`src/rtl/sextium_pkg.sv`:
```
// Shared types and constants for the Sextium memory-bus arbiter.
package sextium_pkg;

  typedef enum logic [1:0] {
    ST_IDLE = 2'd0,
    ST_GNT0 = 2'd1,
    ST_GNT1 = 2'd2
  } arb_state_t;

  localparam logic PORT0 = 1'b0;
  localparam logic PORT1 = 1'b1;

  // One-hot {m1, m0} ownership view of a state.
  function automatic logic [1:0] state_to_grant(input arb_state_t st);
    logic [1:0] g;
    g = 2'b00;
    if (st == ST_GNT0) g = 2'b01;
    if (st == ST_GNT1) g = 2'b10;
    return g;
  endfunction

endpackage

```
`src/rtl/mux2.sv`:
```
// Generic two-input multiplexer.
module mux2 #(
  parameter int W = 1
) (
  input  logic         i_sel,
  input  logic [W-1:0] i_d0,
  input  logic [W-1:0] i_d1,
  output logic [W-1:0] o_y
);

  assign o_y = i_sel ? i_d1 : i_d0;

endmodule

```
`src/rtl/rr_pick2.sv`:
```
// Two-requester round-robin choose: a lone requester wins, a tie goes to
// the port that was not served last.
module rr_pick2
  import sextium_pkg::*;
(
  input  logic i_req0,
  input  logic i_req1,
  input  logic i_last,
  output logic o_valid,
  output logic o_idx
);

  // Pick the winner from the current request pair and the last-served port.
  always_comb begin
    o_valid = i_req0 | i_req1;
    o_idx   = PORT0;
    if (i_req0 && i_req1) begin
      o_idx = (i_last == PORT0) ? PORT1 : PORT0;
    end else if (i_req1) begin
      o_idx = PORT1;
    end
  end

endmodule

```
`src/rtl/sextium_mem_arbiter.sv`:
```
// Two-port memory-bus arbiter: Sextium core on port 0, loader/debug master on
// port 1. One owner per transfer, round-robin on ties, bus lock for port 1.
//
//   state   | meaning
//   --------+--------------------------------------------------------------
//   IDLE    | no owner; memory outputs forced to 0, mem_ack ignored
//   GNT0    | port 0 owns the bus; its strobes/addr/wdata reach memory
//   GNT1    | port 1 owns the bus; held while m1_lock even without request
module sextium_mem_arbiter
  import sextium_pkg::*;
#(
  parameter int DATA_W = 16,
  parameter int ADDR_W = 16
) (
  input  logic              clock,
  input  logic              reset,
  input  logic              m0_read,
  input  logic              m0_write,
  input  logic [ADDR_W-1:0] m0_addr,
  input  logic [DATA_W-1:0] m0_wdata,
  output logic              m0_ack,
  output logic [DATA_W-1:0] m0_rdata,
  input  logic              m1_read,
  input  logic              m1_write,
  input  logic [ADDR_W-1:0] m1_addr,
  input  logic [DATA_W-1:0] m1_wdata,
  output logic              m1_ack,
  output logic [DATA_W-1:0] m1_rdata,
  input  logic              m1_lock,
  output logic              mem_read,
  output logic              mem_write,
  output logic [ADDR_W-1:0] mem_addr,
  output logic [DATA_W-1:0] mem_wdata,
  input  logic              mem_ack,
  input  logic [DATA_W-1:0] mem_rdata,
  output logic [1:0]        grant
);

  localparam int BUS_W = 2 + ADDR_W + DATA_W;

  arb_state_t r_state;
  arb_state_t w_state_nxt;
  logic       r_last;
  logic       w_last_nxt;

  logic       w_req0;
  logic       w_req1;
  logic       w_pick_valid;
  logic       w_pick_idx;

  logic             w_owned;
  logic [BUS_W-1:0] w_bus0;
  logic [BUS_W-1:0] w_bus1;
  logic [BUS_W-1:0] w_bus_sel;
  logic [BUS_W-1:0] w_bus_out;

  assign w_req0 = m0_read | m0_write;
  assign w_req1 = m1_read | m1_write;

  rr_pick2 u_pick (
    .i_req0  (w_req0),
    .i_req1  (w_req1),
    .i_last  (r_last),
    .o_valid (w_pick_valid),
    .o_idx   (w_pick_idx)
  );

  // State and last-served register; last resets to port 1 so port 0 wins
  // the first tie.
  always_ff @(posedge clock or negedge reset) begin
    if (!reset) begin
      r_state <= ST_IDLE;
      r_last  <= PORT1;
    end else begin
      r_state <= w_state_nxt;
      r_last  <= w_last_nxt;
    end
  end

  // Next-state: arbitration in IDLE, handover or retention on ack, and
  // release on withdrawal (port 1 lock overrides withdrawal).
  always_comb begin
    w_state_nxt = r_state;
    w_last_nxt  = r_last;
    case (r_state)
      ST_IDLE: begin
        if (w_pick_valid) begin
          w_state_nxt = (w_pick_idx == PORT1) ? ST_GNT1 : ST_GNT0;
        end
      end
      ST_GNT0: begin
        if (mem_ack) begin
          w_last_nxt = PORT0;
          if (w_req1)      w_state_nxt = ST_GNT1;
          else if (w_req0) w_state_nxt = ST_GNT0;
          else             w_state_nxt = ST_IDLE;
        end else if (!w_req0) begin
          w_state_nxt = ST_IDLE;
        end
      end
      ST_GNT1: begin
        if (mem_ack) begin
          w_last_nxt = PORT1;
          if (m1_lock)     w_state_nxt = ST_GNT1;
          else if (w_req0) w_state_nxt = ST_GNT0;
          else if (w_req1) w_state_nxt = ST_GNT1;
          else             w_state_nxt = ST_IDLE;
        end else if (!w_req1 && !m1_lock) begin
          w_state_nxt = ST_IDLE;
        end
      end
      default: begin
        w_state_nxt = ST_IDLE;
      end
    endcase
  end

  assign w_bus0 = {m0_read, m0_write, m0_addr, m0_wdata};
  assign w_bus1 = {m1_read, m1_write, m1_addr, m1_wdata};

  mux2 #(.W(BUS_W)) u_bus_mux (
    .i_sel (r_state == ST_GNT1),
    .i_d0  (w_bus0),
    .i_d1  (w_bus1),
    .o_y   (w_bus_sel)
  );

  // Memory-side outputs and acks follow the owner; everything is zero in IDLE.
  always_comb begin
    w_owned   = (r_state == ST_GNT0) || (r_state == ST_GNT1);
    w_bus_out = '0;
    if (w_owned) begin
      w_bus_out = w_bus_sel;
    end
    m0_ack = mem_ack && (r_state == ST_GNT0);
    m1_ack = mem_ack && (r_state == ST_GNT1);
  end

  assign {mem_read, mem_write, mem_addr, mem_wdata} = w_bus_out;

  // Read data is broadcast; each master qualifies it with its own ack.
  assign m0_rdata = mem_rdata;
  assign m1_rdata = mem_rdata;

  assign grant = state_to_grant(r_state);

endmodule

```
`config.mk`:
```
export PLATFORM = ihp-sg13g2
export DESIGN_NAME = sextium_mem_arbiter
export DESIGN_NICKNAME = d
export VERILOG_FILES = /design/src/rtl/sextium_pkg.sv /design/src/rtl/mux2.sv /design/src/rtl/rr_pick2.sv /design/src/rtl/sextium_mem_arbiter.sv
export SDC_FILE = /design/constraint.sdc
export NUM_CORES = 1
export LEC_CHECK = 0
export BUFFER_PORTS_ARGS = -buffer_cell sg13g2_buf_2
export CORE_UTILIZATION = 32
export DETAILED_ROUTE_END_ITERATION = 12
export GPL_TIMING_DRIVEN = 0
export PLACE_DENSITY = 0.95
export SLEW_MARGIN = 25
export SYNTH_ARGS = -nofsm -noshare
export SYNTH_HDL_FRONTEND = slang
export SYNTH_SLANG_ARGS = --single-unit
```
`constraint.sdc`:
```
create_clock -name clock -period 1.64 [get_ports clock]
set_clock_uncertainty 0.1 [all_clocks]
set_input_delay 0.082 -clock clock [delete_from_list [all_inputs] [get_ports clock]]
set_output_delay 0.082 -clock clock [all_outputs]
set_load 0.02 [all_outputs]
```
**After elaboration in Yosys (flattened, before gate mapping)**

Cells that the tools add are included.

- Bits in registers: 3
- Input bits: 88
- Output and inout port bits: 70

- Equal/unequal tests: 7
- Muxes and demuxes: 22
- Bitwise operators: 3
- Reductions and logical operators: 11

Operators by type and width:

| operator | count |
|---|---|
| $mux 34 | 2 |
| $mux 2 | 11 |
| $mux 1 | 7 |
| $ne 3x3->1 const B | 2 |
| $pmux 2 s3 | 1 |
| $reduce_and 3->1 | 2 |
| $logic_and 1x1->1 | 4 |
| $ne 2x2->1 const B | 2 |
| $or 1x1->1 | 3 |
| $eq 2x1->1 const B | 1 |
| $eq 2x2->1 const B | 1 |
| $logic_not 1->1 | 2 |
| $logic_not 2->1 | 1 |
| $ne 2x1->1 const B | 1 |
| $pmux 1 s2 | 1 |
| $reduce_bool 2->1 | 1 |
| $logic_or 1x1->1 | 1 |

**Depth between registers and ports, before layout**

Gate-level depths: netlist of the first run.

- Depth in word-level cells: 6
- Gate-level depth with buffers: 6

**By module**

Synthesis of the first run repeated with hierarchy kept, for this count alone.

- Cell total of the unflattened synthesis: 151
- Area, all modules: 1932.3 um^2

By module, submodules not included:

| module | instances | cells each | area an instance (um^2) |
|---|---|---|---|
| sextium_mem_arbiter | 1 | 110 | 1103.1 |
| mux2 | 1 | 38 | 805.6 |
| rr_pick2 | 1 | 3 | 23.6 |

**Worst setup path after synthesis of the first run**

No wires, ideal clock.

- Path kind: flip-flop to output port
- From: register r_state[0]
- To: output mem_addr[10]
- Arrival time: 0.683 ns
- Setup slack: 0.775 ns
- Cell stages (with the launch flop): 6
- Buffers on the path: 2
- Path through: dfrbpq_1 > nor2b_2 > buf_8 > buf_8 > a22oi_1 > inv_1

- Longest elaborated chain between the ends: 3

RTL lines:

| item | line | text |
|---|---|---|
| start, declared | sextium_mem_arbiter.sv:41 | `arb_state_t r_state;` |
| start signal, assigned | sextium_mem_arbiter.sv:75 | `r_state <= w_state_nxt;` |
| $eq 2x2->1 / $eq 2x1->1 (equally long branches) | sextium_mem_arbiter.sv:122, sextium_mem_arbiter.sv:130 |  |
| $mux 34 / $logic_or 1x1->1 (equally long branches) | mux2.sv:11, sextium_mem_arbiter.sv:130 |  |
| $mux 34 * | sextium_mem_arbiter.sv:132 | `if (w_owned) begin` |
| end, declared | sextium_mem_arbiter.sv:32 | `output logic [ADDR_W-1:0] mem_addr,` |

Mark *: on every way between the ends. The rest lies on a longest branch, timed or not.

**Worst setup path in the final report of the first run**

- From: register r_state[0]
- To: output mem_wdata[8]

- Longest elaborated chain between the ends: 3

RTL lines:

| item | line | text |
|---|---|---|
| $eq 2x2->1 / $eq 2x1->1 (equally long branches) | sextium_mem_arbiter.sv:122, sextium_mem_arbiter.sv:130 |  |
| $mux 34 / $logic_or 1x1->1 (equally long branches) | mux2.sv:11, sextium_mem_arbiter.sv:130 |  |
| $mux 34 * | sextium_mem_arbiter.sv:132 |  |
| end, declared | sextium_mem_arbiter.sv:33 | `output logic [DATA_W-1:0] mem_wdata,` |

Marks and branches as above.

==> out/results.ini, run 1 <==
[timing]
drv_fanout = 0
fin_crit_ns = 1.45
rsz0062_at_grt = false
tns_ns = 0
final_max_slew_viol_count = 0
hold_violations = 0
period_share = 0.883
slew_headroom = 0.937
max_freq_mhz = 691
setup_violations = 0
tightest_slew_ns = 0.157

[floorplan]
dieArea_sq_um = 10200
tap_cells = 0
die_x_microns = 101
io_pins = 158
rows = 17
die_h_microns = 101
design.core.area_sq_um = 4230
start_util = 0.331

[detailed_routing]
wl_per_cell_microns = 22.8
viasPerCell = 4.65
num_vias = 1363
drc = 0
drt_first_pass_iters = 4
drt-initial-drc-count = 98
ant_nets = 0
drt-total-wl_mm = 6.69

[layout]
area_growth_pct = 98.3
drive_gt1_frac = 0.543
design_area_sq_um = 2770
fill_cells = 233
multi_input_area_sq_um = 615
nNetsFinal = 382
regArea_sq_um = 147
final_core_util = 0.656
antenna_cells = 0

[clock_tree]
cts_setup_buffers = 0
clock_path_buffers = 2
cts_tree = built
cts_resized = 0
hold_buffers = 0
clock_latency_ns = 0.14
numCtsBuffers = 3
h-tree-depth = 1
cts_root_buffer = buf_2
worst_setup_hold_path_clk_slew_ns = 0.03
clock-sinks = 3

[place]
port_buffers = 141
placed_area_sq_um = 2730
gp_congestion = 0.624
hpwl_mm = 6.08

[synth]
yosys-top-cells-area = a22oi_1, buf_1, inv_1
syn-instance-count = 140
syn_nets = 228
yosys.area.top_type = a22oi_1
synth-seq-area-share = 0.105
synth_cell_type_count = 18
synth.avg_cell_area_sq_um = 9.98
yosys_warnings = 1
synth_top_area_share = 0.264
syn_area_sq_um = 1400
ys_ff_latch = 3

[pwr]
cellPowerDensity_nw_per_um2 = 580
vdd_drop_max_mv = 6.35
total_leakage_power_uw = 0.116

[status]
status = completed

[grt]
track_usage = 0.0855
grt_max_degree = 9
grt_pass1_wl_mm = 9.71
overflow = 0
antenna_found_initial = 0
grt_pass1_vias = 1297

[worst_setup_path]
cp.required_ns = 1.46
worstSetupPathType = reg -> out
cp_max_fo = 8
crit_path_end_kind = primary output
cp_data_arrival_time_ns = 1.27
critPathLaunchType = flop

[flow_run]
max_cap_violations = 0

[worst_hold_path]
worstHoldPathType = in -> async

## cell usage in the layout, fill, tap and decap left out, drive strengths merged
master and instances:
buf 193, a221oi 2, o21ai 3, nor2b 1, nand2b 1, a22oi 34
or2 1, nor3 2, a21oi 6, inv 38, nor2 5, dfrbpq 3
and2 2, nand2 2
## path summary, 6_finish.rpt
check	endpoint	slack (ns)	start	cells after the start
max	mem_wdata[8]	0.19	r_state[0]$_DFFE_PN0P_	8
min	r_state[0]$_DFFE_PN0P_	0.02	reset	1
max reg2reg	r_state[1]$_DFFE_PN0P_	0.63	r_state[1]$_DFFE_PN0P_	7
min reg2reg	r_last$_DFFE_PN1P_	0.23	r_last$_DFFE_PN1P_	2
max in group asynchronous	r_last$_DFFE_PN1P_	1.39	reset	1
min in group clock	r_state[1]$_DFFE_PN0P_	0.08	m1_lock	3
## area by class of cell
class / instances / share of cell area
clock buffers: 3 / 0.00982
plain buffers: 41 / 0.155
repair buffers: 149 / 0.484
clock inverters: 1 / 0.00196
inverters: 37 / 0.0747
flip-flops and latches: 3 / 0.0530
multi-input cells: 59 / 0.222
## stage by stage
step                power, uW  std cells  worst slack (ns)  hold slack, ns
floorplan                1030        140             0.775          0.0790
finish                   1610        293             0.192          0.0249
global route             1720        293            0.0585          0.0170
detailed placement       1540        289             0.245           0.168
global placement         1490        281             0.686           0.167
CTS                      1610        293            0.0878          0.0260
## per-layer routing
| layer | share of wire | track usage | routed length, microns | up-vias |
|---|---|---|---|---|
| Metal2 | 0.56 | 0.232 | 3740 | 600 |
| Metal1 | - | - | - | 735 |
| Metal4 | 0.023 | 0 | 153 | 0 |
| Metal5 | 0 | 0 | 0 | - |
| Metal3 | 0.42 | 0.125 | 2790 | 28 |
## flip-flops by register name, indices dropped and copies added (netlist names)
name,flops
r_last,1
r_state,2
## Yosys cell counts
master and instances:
inv_1 36, inv_4 1, nor3_2 1, buf_1 33, nor2_1 4, or2_1 1
nand2_1 2, nor2b_2 1, a21oi_1 6, dfrbpq_1 3, a221oi_1 2, nand2b_2 1
o21ai_1 3, a22oi_1 34, buf_8 8, nor2_2 1, nor3_1 1, and2_1 2
## cells by family after synthesis
group           count (synthesis)  share of synthesized area
compound gates                 45                      0.344
buf+inv                        78                      0.455
flops                           3                      0.105
simple gates                   14                     0.0962
## worst max-delay path, cell delays in order, from the launching register on
cell and delay (ns):
dfrbpq_1 0.26, nor2b_2 0.16, buf_8 0.08, buf_2 0.14, buf_8 0.10, buf_1 0.16
a22oi_1 0.10, inv_1 0.04, buf_2 0.10
## report_power, final
group          switching, uW  internal [uW]
clock                   24.1           37.5
sequential              31.8            148
combinational            730            635
(Power assumes the default switching activity.)
==> run 2, diff against run 1 <==
Settings changed: CELL_PAD_IN_SITES_DETAIL_PLACEMENT set to 0, CELL_PAD_IN_SITES_GLOBAL_PLACEMENT set to 2, CORE_ASPECT_RATIO set to 1.25, CORE_UTILIZATION 32 to 12, RECOVER_POWER set to 25.
==> out/results.ini, run 2 (synthesized netlist as in run 1, its figures left out) <==
[layout]
nNetsFinal = 382  ; unchanged
top_register = r_state  ; unchanged
mostFrequentLayoutCells = buf_2, buf_1, inv_1  ; unchanged
reg_top3 = r_state x2, r_last x1  ; unchanged
fill_cells = 844  ; was 233
fin_cells = 293  ; unchanged
multi_input_area_sq_um = 615  ; unchanged
largest_reg_flops = 2  ; unchanged
area_growth_pct = 97.8  ; was 98.3%
mostFrequentLayoutCell = buf_2  ; unchanged
drive_gt1_frac = 0.498  ; was 0.543
regArea_sq_um = 147  ; unchanged
antenna_cells = 0  ; unchanged

[pwr]
pwr-share-seq = 0.109  ; was 0.112
vdd_drop_max_mv = 4.21  ; was 6.35 mV
p_comb_frac = 0.835  ; was 0.850
swShare = 0.487  ; was 0.489
power_switching_uw = 813  ; was 786 uW
p_clk_frac = 0.056  ; was 0.038
total_leakage_power_uw = 0.543  ; was 0.116 uW
cellPowerDensity_nw_per_um2 = 604  ; was 580 nW/um^2
p_int_uw = 855  ; was 820 uW

[detailed_routing]
drt_first_pass_iters = 4  ; unchanged
ant_nets = 0  ; unchanged
num_vias = 1345  ; was 1363
metal2Wirelength_mm = 4.77  ; was 3.74 mm
drt-initial-drc-count = 46  ; was 98
viasPerCell = 4.59  ; was 4.65
drc = 0  ; unchanged
dr_wl_metal3_mm = 2.71  ; was 2.79 mm
highest_layer = Metal4  ; unchanged
drt-total-wl_mm = 7.59  ; was 6.69 mm
wl_per_cell_microns = 25.9  ; was 22.8 microns
route.metal4.wl_microns = 110  ; was 153 microns

[grt]
grt_pass1_vias = 1373  ; was 1297
overflow = 0  ; unchanged
track_usage = 0.0465  ; was 0.0855
antenna_found_initial = 0  ; unchanged
grt_max_degree = 9  ; unchanged
grt_pass1_wl_mm = 10.5  ; was 9.71 mm

[clock_tree]
clock_latency_ns = 0.15  ; was 0.14 ns
cts_tree = built  ; unchanged
worst_setup_hold_path_clk_slew_ns = 0.03  ; about the same
hold_buffers = 0  ; unchanged
clock-sinks = 3  ; unchanged
cts_root_buffer = buf_4  ; was buf_2
numCtsBuffers = 3  ; unchanged
clock_path_buffers = 2  ; unchanged
h-tree-depth = 1  ; unchanged

[worst_setup_path]
critPathLaunchType = flop  ; unchanged
crit_path_end_kind = primary output  ; unchanged
reg2reg_from = r_state[1]$_DFFE_PN0P_  ; unchanged
cp_data_arrival_time_ns = 1.33  ; was 1.27 ns
worstSetupPathType = reg -> out  ; unchanged
startpoint = r_state[0]$_DFFE_PN0P_  ; unchanged
cp.required_ns = 1.46  ; about the same
cp_max_fo = 8  ; unchanged

[timing]
period_share = 0.920  ; was 0.883
rsz0062_at_grt = false  ; unchanged
max_freq_mhz = 662  ; was 691 MHz
slew_headroom = 0.934  ; was 0.937
drv_fanout = 0  ; unchanged
setup_violations = 0  ; unchanged
final_max_slew_viol_count = 0  ; unchanged
hold_violations = 0  ; unchanged
tightest_slew_ns = 0.167  ; was 0.157 ns
fin_crit_ns = 1.51  ; was 1.45 ns
tns_ns = 0  ; unchanged

[floorplan]
io_pins = 158  ; unchanged
tap_cells = 0  ; unchanged
rows = 31  ; was 17
die_x_microns = 132  ; was 101 microns
start_util = 0.124  ; was 0.331
design.core.area_sq_um = 11200  ; was 4230 sq um
dieArea_sq_um = 20500  ; was 10200 sq um
die_h_microns = 156  ; was 101 microns

[place]
gp_congestion = 0.566  ; was 0.624
port_buffers = 141  ; unchanged
dpl.cell_count = 289  ; unchanged
hpwl_mm = 6.92  ; was 6.08 mm

[flow_run]
max_cap_violations = 0  ; unchanged

[status]
status = completed  ; unchanged

[worst_hold_path]
worstHoldPathType = in -> async  ; unchanged

-- run 2: final timing paths --
check / endpoint / slack [ns] / depth (start not counted)
min reg2reg: r_last$_DFFE_PN1P_ / 0.22 / 2
min: r_state[0]$_DFFE_PN0P_ / 0.04 / 1
max in group asynchronous: r_last$_DFFE_PN1P_ / 1.38 / 1
max reg2reg: r_state[1]$_DFFE_PN0P_ / 0.44 / 8
min in group clock: r_state[1]$_DFFE_PN0P_ / 0.08 / 3
max: mem_wdata[12] / 0.13 / 8
-- run 2: stage by stage --
stage	worst slack [ns]	total power, uW	area (sq um)	hold slack, ns	utilization
CTS	0.0946	1690	2790	0.00602	0.248
global route	0.00697	1800	2760	0.0366	0.246
floorplan	0.775	1030	1400	0.0790	-
detailed placement	0.135	1590	2730	0.167	0.243
global placement	0.661	1530	2680	0.164	0.238
finish	0.130	1670	2760	0.0375	0.246
-- run 2: final cells by class --
class,count,share of cell area
repair buffers,149,0.477
multi-input cells,59,0.223
plain buffers,41,0.155
inverters,37,0.0749
flip-flops and latches,3,0.0532
clock buffers,3,0.0158
clock inverters,1,0.00197
-- run 2: timing repair --
| item | 4_1_cts | 5_1_grt |
|---|---|---|
| setup buffers | 0 | 0 |
| pin swaps | 0 | 0 |
| setup endpoints to repair | 24 | 3 |
| resized for setup | 2 | 3 |
-- run 2: critical path, stage by stage (launching register included) --
cell,delay [ns]
dfrbpq_1,0.26
nor2b_2,0.16
buf_8,0.08
buf_2,0.15
buf_8,0.11
buf_1,0.16
a22oi_1,0.10
inv_1,0.04
buf_2,0.10
-- run 2: metal layers --
layer / GRT usage / up-vias
Metal1: - / 735
Metal2: 0.133 / 589
Metal3: 0.0631 / 21
Metal4: 0 / 0
Metal5: 0 / -
-- run 2: power groups by stage --
stage               sequential, uW  combinational (uW)  clock [uW]
finish                         182                1390        94.2
global route                   186                1510         104
CTS                            181                1410        96.4
detailed placement             181                1410           0
global placement               180                1350           0
floorplan                      173                 859           0
